[src/rtl/mul_div_unit.sv]
// Iterative RV32M multiply/divide unit: one shared shift engine, shift-add for
// multiply and restoring subtract for divide, with a single sign-fixup cycle.
module mul_div_unit #(
    parameter int DATAWIDTH = 32
) (
    input  logic                 clk,
    input  logic                 rst,
    input  logic                 start,
    input  logic [2:0]           op,
    input  logic [DATAWIDTH-1:0] src_a,
    input  logic [DATAWIDTH-1:0] src_b,
    output logic                 busy,
    output logic                 done,
    output logic [DATAWIDTH-1:0] result
);
    localparam int W  = DATAWIDTH;
    localparam int CW = $clog2(W);

    typedef enum logic [1:0] {IDLE, CALC, FIXUP} state_t;

    state_t         state, state_next;
    logic [2:0]     op_q;
    logic           neg_q;
    logic [CW-1:0]  cnt;
    logic [2*W-1:0] acc;
    logic [W-1:0]   x_q;   // multiplier (shifts right) or dividend (shifts left)
    logic [W-1:0]   y_q;   // multiplicand or divisor

    logic           is_div, signed_a, signed_b, sign_a, sign_b;
    logic           div_zero, div_ovf, special, neg_in;
    logic [W-1:0]   mag_a, mag_b;
    logic [2*W-1:0] special_acc;

    always_comb begin
        is_div      = op[2];
        signed_a    = (op == 3'b001) || (op == 3'b010) || (op == 3'b100) || (op == 3'b110);
        signed_b    = (op == 3'b001) || (op == 3'b100) || (op == 3'b110);
        sign_a      = signed_a & src_a[W-1];
        sign_b      = signed_b & src_b[W-1];
        mag_a       = sign_a ? -src_a : src_a;
        mag_b       = sign_b ? -src_b : src_b;
        div_zero    = is_div && (src_b == '0);
        div_ovf     = is_div && signed_b && (src_a == {1'b1, {(W-1){1'b0}}}) && (src_b == '1);
        special     = div_zero || div_ovf;
        // Rem takes the dividend's sign; mul and quotient take the XOR
        neg_in      = (is_div && op[1]) ? sign_a : (sign_a ^ sign_b);
        // Special results are preloaded as {rem, quot} so FIXUP selects them unchanged
        special_acc = div_zero ? {src_a, {W{1'b1}}}
                               : {{W{1'b0}}, 1'b1, {(W-1){1'b0}}};
    end

    // Engine step
    logic [W:0]     msum, dsh;
    logic [W-1:0]   ddiff;
    logic           borrow;
    logic [2*W-1:0] mul_next, div_next;

    always_comb begin
        msum     = {1'b0, acc[2*W-1:W]} + (x_q[0] ? {1'b0, y_q} : '0);
        mul_next = {msum, acc[W-1:1]};
        dsh      = {acc[2*W-1:W], x_q[W-1]};
        borrow   = ~dsh[W] & (dsh[W-1:0] < y_q);
        ddiff    = dsh[W-1:0] - y_q;
        div_next = {(borrow ? dsh[W-1:0] : ddiff), acc[W-2:0], ~borrow};
    end

    logic [2*W-1:0] prod;
    logic [W-1:0]   quot, rem, sel;

    always_comb begin
        prod = neg_q ? -acc : acc;
        quot = neg_q ? -acc[W-1:0] : acc[W-1:0];
        rem  = neg_q ? -acc[2*W-1:W] : acc[2*W-1:W];
        case (op_q)
            3'b000:                 sel = prod[W-1:0];
            3'b001, 3'b010, 3'b011: sel = prod[2*W-1:W];
            3'b100, 3'b101:         sel = quot;
            default:                sel = rem;
        endcase
    end

    always_comb begin
        state_next = state;
        case (state)
            IDLE:    if (start) state_next = special ? FIXUP : CALC;
            CALC:    if (cnt == CW'(W - 1)) state_next = FIXUP;
            FIXUP:   state_next = IDLE;
            default: state_next = IDLE;
        endcase
    end

    always_ff @(posedge clk) begin
        if (rst) state <= IDLE;
        else     state <= state_next;
    end

    assign busy = (state != IDLE);

    always_ff @(posedge clk) begin
        if (rst) begin
            op_q   <= '0;
            neg_q  <= 1'b0;
            cnt    <= '0;
            acc    <= '0;
            x_q    <= '0;
            y_q    <= '0;
            done   <= 1'b0;
            result <= '0;
        end else begin
            done <= 1'b0;
            case (state)
                IDLE: if (start) begin
                    op_q  <= op;
                    cnt   <= '0;
                    neg_q <= special ? 1'b0 : neg_in;
                    acc   <= special ? special_acc : '0;
                    x_q   <= is_div ? mag_a : mag_b;
                    y_q   <= is_div ? mag_b : mag_a;
                end
                CALC: begin
                    cnt <= cnt + 1'b1;
                    if (op_q[2]) begin
                        acc <= div_next;
                        x_q <= x_q << 1;
                    end else begin
                        acc <= mul_next;
                        x_q <= x_q >> 1;
                    end
                end
                FIXUP: begin
                    result <= sel;
                    done   <= 1'b1;
                end
                default: ;
            endcase
        end
    end
endmodule

[config.mk]
export PLATFORM = asap7
export DESIGN_NAME = mul_div_unit
export DESIGN_NICKNAME = d
export VERILOG_FILES = /design/src/rtl/mul_div_unit.sv
export SDC_FILE = /design/constraint.sdc
export NUM_CORES = 1
export LEC_CHECK = 0
export ABC_AREA = 0
export BUFFER_PORTS_ARGS = -buffer_cell BUFx2_ASAP7_75t_R
export CELL_PAD_IN_SITES_DETAIL_PLACEMENT = 1
export CELL_PAD_IN_SITES_GLOBAL_PLACEMENT = 2
export CORE_MARGIN = 2
export CORE_UTILIZATION = 44
export CORNER = TC
export CTS_CLUSTER_SIZE = 10
export DETAILED_ROUTE_END_ITERATION = 16
export PLACE_DENSITY_LB_ADDON = 0.25
export RECOVER_POWER = 25
export REMOVE_ABC_BUFFERS = 1
export SLEW_MARGIN = 5
export SYNTH_ARGS = -nofsm -noshare
export SYNTH_HDL_FRONTEND = slang
export SYNTH_SLANG_ARGS = --single-unit
[constraint.sdc]
# times in ps, capacitances in fF
create_clock -name clk -period 960 [get_ports clk]
set_input_delay 48 -clock clk [delete_from_list [all_inputs] [get_ports clk]]
set_output_delay 48 -clock clk [all_outputs]
set_load 3 [all_outputs]
==> results of run 1 <==
-- cells by family after synthesis --
kind of cell	after synthesis
buffers and inverters	393
flip-flops	172
XOR/XNOR	278
AND/OR/NAND/NOR	793
AO/OA/AOI/OAI	833
adder cells (fa/ha/maj)	39
-- worst paths after layout --
kind | startpoint | depth (start not counted) | slack, ps | to
worst min register to register | result[2]$_SDFFE_PP0P_ | 1 | 60 | result[2]$_SDFFE_PP0P_
worst max register to register | x_q[0]$_SDFFE_PP0P_ | 12 | 333 | acc[57]$_SDFFE_PP0P_
worst max-delay path | x_q[0]$_SDFFE_PP0P_ | 12 | 333 | acc[57]$_SDFFE_PP0P_
worst min-delay path | src_a[20] | 3 | 6 | acc[52]$_SDFFE_PP0P_
-- final cells by class --
| cell class | instances | area, um2 |
|---|---|---|
| Clock buffer | 20 | 6.62 |
| Clock inverter | 12 | 2.35 |
| Fill cell | 4362 | 349 |
| Inverter | 169 | 7.44 |
| Multi-Input combinational cell | 1943 | 216 |
| Sequential cell | 172 | 50.2 |
| Tap cell | 236 | 6.88 |
| Timing Repair Buffer | 129 | 9.77 |
-- repair_timing --
action,in CTS,in global routing
hold endpoints to repair,5,0
hold buffers,7,0
setup buffers,0,0
-- cells in the final DEF (no fill, tap or decap), types with 17 or more instances in the layout --
cell | Yosys | routed
OAI21x1 | 33 | 33
NAND2x1 | 149 | 149
DFFHQNx1 | 172 | 169
OA21x2 | 148 | 148
AND2x2 | 145 | 145
OR4x1 | 36 | 36
NOR2x1 | 121 | 121
BUFx2 | 224 | 112
AND5x1 | 17 | 17
AO221x1 | 73 | 73
AND3x1 | 95 | 95
AND4x1 | 33 | 33
XOR2x2 | 34 | 34
XNOR2x2 | 244 | 244
OR3x1 | 101 | 101
AOI21x1 | 46 | 46
INVx1 | 169 | 167
OR2x2 | 73 | 73
AO21x1 | 250 | 250
MAJx2 | 38 | 38
AOI211x1 | 24 | 24
OA211x2 | 197 | 197
-- where the power goes --
part           total [uW]  switching, uW  internal, uW
clock network         268            110           158
registers             297           54.2           242
logic                 483            231           252
total                1050            395           652
-- metal layers --
| metal | vias up | part of all wire (%) | global-route usage [%] |
|---|---|---|---|
| M1 | 8761 | - | - |
| M2 | 13600 | 40 | 26.4 |
| M3 | 1230 | 50 | 24.0 |
| M4 | 99 | 7.8 | 2.39 |
| M5 | 0 | 1.5 | 1.67 |
| M6 | 0 | 0 | 0 |
| M7 | - | 0 | 0 |
-- per-stage QoR --
step / instance area (um2) / TNS, ps / worst slack, ps / instances
6_report: 299 / 0 / 333 / 2681
5_1_grt: 299 / 0 / 318 / 2681
4_1_cts: 299 / 0 / 340 / 2681
3_5_place_dp: 289 / 0 / 309 / 2642
3_3_place_gp: 289 / 0 / 315 / 2642
2_1_floorplan: 273 / -2708 / -138 / 2284
-- sequential cells by signal, summed over array words and instances, names as in the netlist --
signal	cells
acc	64
cnt	5
done	1
neg_q	1
op_q	3
result	32
state	2
x_q	32
y_q	32
-- critical path, cell delays in order (launching register included) --
cell and delay, ps:
DFFHQNx3 140, INVx1 134, AND5x1 68, OR3x1 41
NAND2x1 22, OA21x2 27, AO21x1 18, AND3x1 31
XNOR2x2 40, NAND2x1 13, AO31x2 27, AOI221x1 16
BUFx2 29
==> out/summary.txt, run 1 <==
CTS tree: built
DRC: 0
Final Hold Viols: 0
Commonest cells post-synth: 250 x AO21x1, 244 x XNOR2x2, 224 x BUFx2, 197 x OA211x2, 172 x DFFHQNx1
Layout area overhead: 3.25%
Synth Instances: 2508
Adder-cell share of the synthesized area: 1.79%
Routed via count: 23700
M4 routed WL: 675 um
Port bufs: 103
Die height: 29.6 um
GPL Wtd Cong: 0.604
Drt first pass iters: 6
Initial DRC count: 602
First-pass GRT wire length: 12700 um
Crit. End Element: flip-flop
Xor and xnor area share after synthesis: 15.4%
Later-pin clock latency in the skew report: 87 ps
Total track usage: 11.3%
FMAX: 1600 MHz
Startpoint Class: flip-flop
N_diodes: 0
IO Count: 104
Post-synthesis register bit count: 172
Site Rows: 94
Detailed placement HPWL: 6390 um
Fin crit share: 65.3%
Post-cts resize count: 0
Simple-Gate Fraction of Synth Area: 24.8%
Final Setup Violations: 0
WL M2: 3480 um
Skew final: 10.1 ps
Max Slew Vio Count: 0
CTS Buffer Depth: 2
WP data arrival: 705 ps
Final #Nets: 2503
Cell accounting for the most synthesized area: DFFHQNx1
Relative slew slack: 26.2%
Clk slew on worst S/H paths: 16 ps
Avg Cell Area, Syn: 0.115 um2
Synthesized cell area: 289 um2
Critical path class: reg2reg
Least-Margin Pin Slew: 236 ps
Tmin final: 627 ps
RSZ-0062 raised after global routing: false
Vias in the first global route: 21500
Status: completed
Worst hold slack: 6.36 ps
Die area: 879 um2
Share of layout cells above drive strength 1: 43.7%
Initial Utilization: 44.6%
Largest net degree at the start of global routing: 79
Htree depth: 4
Routed wire per std cell: 3.22 um
Vias per cell: 8.85
Prevailing post-synth register cell: DFFHQNx1
CTS Sinks: 172
Synth async-reset ratio: 0%
Root Buffer: BUFx8
Area fraction in compound gates after synthesis: 32.4%
Total Routed Length: 8620 um
Detail Route Antenna Nets: 0
Core area: 648 um2
Synth warnings: 1
Num CTS Buffers: 17
Largest cells by area after synthesis: DFFHQNx1 17%, XNOR2x2 14%, OA211x2 7.9%
Grt ovf: 0
Crit Path Max Fanout: 56
Critical path required time: 1038 ps
Util after Layout: 46.1%
VDD IR max: 1.84 mV
Static Leak: 0.265 uW
M3 routed WL: 4340 um
Top cell type's share of synthesized area: 17.3%
Largest family of logic cells by synthesized area: compound AO/OA/AOI/OAI gates
Die width: 29.6 um
Hold crit path type: in2reg
Power consumption: 1050 uW
MaxCap Viol Count: 0
PD cells: 3500 mW/mm2
Cell variety after synth: 39
Most common cell in the netlist: AO21x1
Sequential area share after synthesis: 17.3%
(Power assumes the default switching activity.)
==> run 2: changes to the inputs <==
--- a/config.mk
+++ b/config.mk
@@ -10,7 +10,7 @@
 export CELL_PAD_IN_SITES_DETAIL_PLACEMENT = 1
 export CELL_PAD_IN_SITES_GLOBAL_PLACEMENT = 2
 export CORE_MARGIN = 2
-export CORE_UTILIZATION = 44
+export CORE_UTILIZATION = 41
 export CORNER = TC
 export CTS_CLUSTER_SIZE = 10
 export DETAILED_ROUTE_END_ITERATION = 16
==> constraint.sdc (replaced) <==
# times in ps, capacitances in fF
create_clock -name clk -period 640 [get_ports clk]
set_input_delay 32 -clock clk [delete_from_list [all_inputs] [get_ports clk]]
set_output_delay 32 -clock clk [all_outputs]
set_load 3 [all_outputs]
==> out/summary.txt, run 2 (synthesized netlist as in run 1, its figures left out) <==
PD cells: 5190 mW/mm2 (+48%)
Share of layout cells above drive strength 1: 45.1% (+1.5 points)
CTS Sinks: 172 (unchanged)
Largest net degree at the start of global routing: 106 (+34%)
Htree depth: 4 (unchanged)
Hold crit path type: in2reg
Critical path class: reg2reg
Later-pin clock latency in the skew report: 89 ps (+3 ps)
Routed via count: 24300 (+2.3%)
RSZ-0062 raised after global routing: false
Crit Path Max Fanout: 29 (-48%)
Static Leak: 0.274 uW (+3.3%)
N_diodes: 0 (unchanged)
Clk slew on worst S/H paths: 17 ps (about the same)
Least-Margin Pin Slew: 583 ps (+347 ps)
Slowest-stage cell, CP: DFFHQNx1
Detailed placement HPWL: 6640 um (+4.0%)
Root Buffer: BUFx8
Die height: 30.6 um (+3.1%)
Core area: 694 um2 (+7.1%)
Die area: 934 um2 (+6.3%)
Total track usage: 11.1% (-0.24 points)
IO Count: 104 (unchanged)
Final Hold Viols: 0 (unchanged)
Setup ws final: 70.7 ps (-263 ps)
GPL Wtd Cong: 0.638 (+5.6%)
Commonest non-fill, non-tap cell in the layout: AO21x1
Most flops, register: acc
Max reg flops: 64 (unchanged)
Max Slew Vio Count: 80 (+80)
Final #Nets: 2573 (+2.8%)
Fin crit share: 89.0% (+24 points)
M2 usage in global routing: 26.2% (-0.19 points)
Crit path top cell by count: AO221x1
Initial DRC count: 629 (+4.5%)
Final Setup Violations: 0 (unchanged)
Skew final: 12.9 ps (+2.71 ps)
DRC: 0 (unchanged)
Drt first pass iters: 4 (-2)
Post CTS Setup Buffer Count: 0 (unchanged)
Vias per cell: 8.81 (-0.56%)
Crit. End Element: flip-flop
Status: finished, violations left
Port bufs: 103 (unchanged)
FMAX: 1760 MHz (+10%)
Total Routed Length: 8920 um (+3.4%)
Grt ovf: 0 (unchanged)
Initial Utilization: 41.7% (-3.0 points)
WP data arrival: 628 ps (-77 ps)
Power consumption: 1580 uW (+51%)
Critical path required time: 699 ps (-339 ps)
Commonest non-fill, non-tap cells in the layout: 250 x AO21x1, 244 x XNOR2x2, 197 x OA211x2, 170 x DFFHQNx1, 168 x INVx1
CTS tree: built
Worst slack at placement: 63.3 ps (-246 ps)
Startpoint Class: flip-flop
Violated checks: max-capacitance violations, max-slew violations
First-pass GRT wire length: 13000 um (+2.0%)
Site Rows: 97 (+3.2%)
Worst path max stage delay: 76 ps (-64 ps)
Global routing M3 resource utilization: 22.9% (-1.1 points)
MaxCap Viol Count: 1 (+1)
Routed wire per std cell: 3.23 um (+0.56%)
Vias in the first global route: 21800 (+1.1%)
Relative slew slack: -82.3% (-110 points)
Detail Route Antenna Nets: 0 (unchanged)
M4 track demand over resource: 2.30% (-0.087 points)
Num CTS Buffers: 17 (unchanged)
Layout area overhead: 5.11%
CP Cell Sequence: INVx1 > AND2x2 > OR3x1 > OA21x2 > AO221x1 > AO221x1 > BUFx6f > OR2x2 > OA211x2 > OR4x1 > AOI221x1
Tmin final: 569 ps (-57.5 ps)
Die width: 30.6 um (+3.1%)
Fill cells: 4628 (+6.1%)
CTS Buffer Depth: 2 (unchanged)
Top Usage Layer GRT: M2
VDD IR max: 2.70 mV (+47%)
run 2: worst paths after layout:
check	startpoint	end	slack, ps	cells after the start
max reg2reg	acc[57]$_SDFFE_PP0P_	acc[49]$_SDFFE_PP0P_	71	11
min reg2reg	result[2]$_SDFFE_PP0P_	result[2]$_SDFFE_PP0P_	58	1
min	src_a[30]	y_q[30]$_SDFFE_PP0P_	6	3
max	acc[57]$_SDFFE_PP0P_	acc[49]$_SDFFE_PP0P_	71	11
run 2: critical path: cells and delay by family, from the launching register on:
kind                   cells  cell delay, ps
DFF                        1              76
and+or+nand+nor            4             154
buffers and inverters      2             109
AOI/OAI and AO/OA          5             190
run 2: repair_timing:
action / in CTS / in global routing
gates resized for setup: 0 / 0
hold endpoints to repair: 23 / 0
hold buffers: 26 / 0
run 2: layout make-up:
class	instances	area (um2)	area share [%]
inverters	169	7.41	2.44
repair buffers	199	15.8	5.21
flip-flops and latches	172	50.2	16.5
well taps	243	7.09	2.33
clock buffers	23	6.93	2.28
clock inverters	8	1.20	0.393
multi-input cells	1943	216	70.9
run 2: power breakdown:
group / internal (uW) / leakage (uW) / switching (uW)
Sequential: 364 / 0.0388 / 49.2
Clock: 238 / 0.0119 / 153
Combinational: 392 / 0.223 / 384
Total: 993 / 0.274 / 586
run 2: metal layers:
layer	share of wire [%]	up-vias	routed length [um]
M7	0	-	0
M6	0	0	0
M5	2.1	0	186
M4	8.5	107	757
M3	49	1412	4360
M2	40	13900	3610
M1	-	8900	-
run 2: through the flow:
stage | instances | TNS [ps] | hold slack, ps | area (um2) | utilization [%]
floorplan | 2284 | -27102 | 26.7 | 273 | -
global placement | 2700 | 0 | 59.7 | 294 | 42.4
detailed placement | 2700 | 0 | 58.7 | 294 | 42.4
CTS | 2757 | 0 | 0.736 | 304 | 43.8
global route | 2757 | 0 | 2.76 | 304 | 43.8
finish | 2757 | 0 | 6.17 | 304 | 43.8
==> run 3: changes to the inputs <==
--- a/config.mk
+++ b/config.mk
@@ -16,7 +16,6 @@
 export DETAILED_ROUTE_END_ITERATION = 16
 export PLACE_DENSITY_LB_ADDON = 0.25
 export RECOVER_POWER = 25
-export REMOVE_ABC_BUFFERS = 1
 export SLEW_MARGIN = 5
 export SYNTH_ARGS = -nofsm -noshare
 export SYNTH_HDL_FRONTEND = slang
==> out/summary.txt, run 3 (synthesized netlist as in run 1, its figures left out) <==
Status: completed
R2r worst-path depth: 13 (+2)
Worst hold slack: 4.95 ps (-1.22 ps)
Final Hold Viols: 0 (unchanged)
CTS tree: built
WP data arrival: 632 ps (+4 ps)
PD cells: 5150 mW/mm2 (-0.87%)
Startpoint Class: flip-flop
Num CTS Buffers: 17 (unchanged)
Detail Route Antenna Nets: 0 (unchanged)
CTS Buffer Depth: 2 (unchanged)
Post-cts resize count: 0 (unchanged)
RR Endpoint: acc[49]$_SDFFE_PP0P_
Max reg flops: 64 (unchanged)
Die height: 30.6 um (unchanged)
Most flops, register: acc
Share of layout cells above drive strength 1: 45.1% (-0.051 points)
Hold_sp: src_a[21]
Layout area overhead: 5.13% (about the same)
Static Leak: 0.273 uW (-0.16%)
Final Setup Violations: 0 (unchanged)
Max Slew Vio Count: 0 (-100%)
Htree depth: 4 (unchanged)
Initial Utilization: 41.7% (unchanged)
Total track usage: 11.8% (+0.72 points)
Largest net degree at the start of global routing: 76 (-28%)
Crit. End Element: flip-flop
Root Buffer: BUFx8
Core area: 694 um2 (unchanged)
Routed wire per std cell: 3.45 um (+6.7%)
Syn_nets: 2579
First-pass GRT wire length: 13600 um (+4.8%)
Clk slew on worst S/H paths: 18 ps (+2 ps)
Total Routed Length: 9500 um (+6.5%)
GPL Wtd Cong: 0.617 (-3.2%)
FMAX: 1750 MHz (-0.34%)
Critical R2R Launch: y_q[0]$_SDFFE_PP0P_
Final setup TNS: 0 ps (unchanged)
Relative slew slack: 12.0% (+94 points)
WHS Path Cells: 3 (unchanged)
Crit Path Max Fanout: 28 (-3.4%)
Hold crit path type: in2reg
Skew final: 9.00 ps (-3.85 ps)
Port bufs: 103 (unchanged)
Tmin final: 571 ps (+1.97 ps)
Commonest non-fill, non-tap cells in the layout: 250 x AO21x1, 244 x XNOR2x2, 197 x OA211x2, 169 x DFFHQNx1, 167 x INVx1
Critical path class: reg2reg
Fill cells: 4619 (-0.19%)
Die area: 934 um2 (unchanged)
Later-pin clock latency in the skew report: 87 ps (-2 ps)
RSZ-0062 raised after global routing: false
DRC: 0 (unchanged)
VDD IR max: 3.18 mV (+18%)
Detailed placement HPWL: 7290 um (+9.7%)
Min-Delay Endpoint: acc[53]$_SDFFE_PP0P_
Least-Margin Pin Slew: 282 ps (-302 ps)
N_diodes: 0 (unchanged)
Routed via count: 24500 (+1.0%)
Drt first pass iters: 5 (+1)
Critical path required time: 701 ps (+2 ps)
Die width: 30.6 um (unchanged)
R2r setup slk: 69 ps (-2 ps)
Fin crit share: 89.3% (+0.31 points)
IO Count: 104 (unchanged)
Grt ovf: 0 (unchanged)
CTS Sinks: 172 (unchanged)
Initial DRC count: 690 (+9.7%)
Vias in the first global route: 21900 (+0.45%)
MaxCap Viol Count: 0 (-1)
Site Rows: 97 (unchanged)
Vias per cell: 8.91 (+1.2%)
Commonest non-fill, non-tap cell in the layout: AO21x1
Final #Nets: 2566 (-0.27%)
==> run 3: final cells by class <==
cell class | instances | area [um2] | share of cell area, %
multi-input cells | 1943 | 216 | 70.8
clock buffers | 18 | 5.42 | 1.78
flip-flops and latches | 172 | 50.2 | 16.5
inverters | 169 | 7.44 | 2.44
well taps | 243 | 7.09 | 2.33
clock inverters | 14 | 3.00 | 0.987
repair buffers | 192 | 15.6 | 5.11
==> run 3: how the worst max path moves through the flow <==
stage                             start                    to  slack, ps  cells after the start
detailed placement             src_b[3]  acc[10]$_SDFFE_PP0P_         71                     11
CTS                 y_q[0]$_SDFFE_PP0P_  acc[49]$_SDFFE_PP0P_         75                     13
global placement               src_b[0]   acc[5]$_SDFFE_PP0P_         74                     11
finish              y_q[0]$_SDFFE_PP0P_  acc[49]$_SDFFE_PP0P_         69                     13
floorplan                      src_b[4]  acc[55]$_SDFFE_PP0P_        140                     12
global route        y_q[0]$_SDFFE_PP0P_  acc[49]$_SDFFE_PP0P_         56                     13
==> run 3: per-stage QoR <==
step           setup slack (ps)  total power [uW]  utilization [%]  area (um2)  cells
2_1_floorplan               140              1080                -         289   2508
3_3_place_gp               73.5              1190             42.5         295   2706
3_5_place_dp               70.8              1200             42.5         295   2706
4_1_cts                    74.6              1560             43.8         304   2750
5_1_grt                    55.6              1610             43.8         304   2751
6_report                   68.7              1570             43.8         304   2751
==> run 3: per-layer routing <==
layer | wire (um) | up-vias | part of all wire [%] | global-route usage [%]
M5 | 170 | 0 | 1.8 | 1.99
M1 | - | 8887 | - | -
M4 | 804 | 115 | 8.5 | 2.45
M2 | 3740 | 14200 | 39 | 27.5
M7 | 0 | - | 0 | 0
M6 | 0 | 0 | 0 | 0
M3 | 4780 | 1371 | 50 | 24.9
==> run 3: what timing repair did <==
item,CTS,global route
setup buffers,0,0
hold buffers,12,1
hold endpoints to repair,12,1
==> run 3: worst max-delay path, cell delays in order, from the launching register on <==
cell and delay (ps):
DFFHQNx1 59, INVx1 25, AND2x2 28, FAx1 26, MAJx2 38, OA211x2 39, OA211x2 37, OR3x1 45
AO221x1 70, BUFx6f 44, OR2x2 33, OA211x2 35, OR4x1 38, AOI221x1 16
==> run 3: power by group <==
part | internal, uW | switching, uW | total [uW]
registers | 363 | 51.5 | 414
clock network | 197 | 172 | 369
logic | 391 | 391 | 783
total | 951 | 615 | 1570
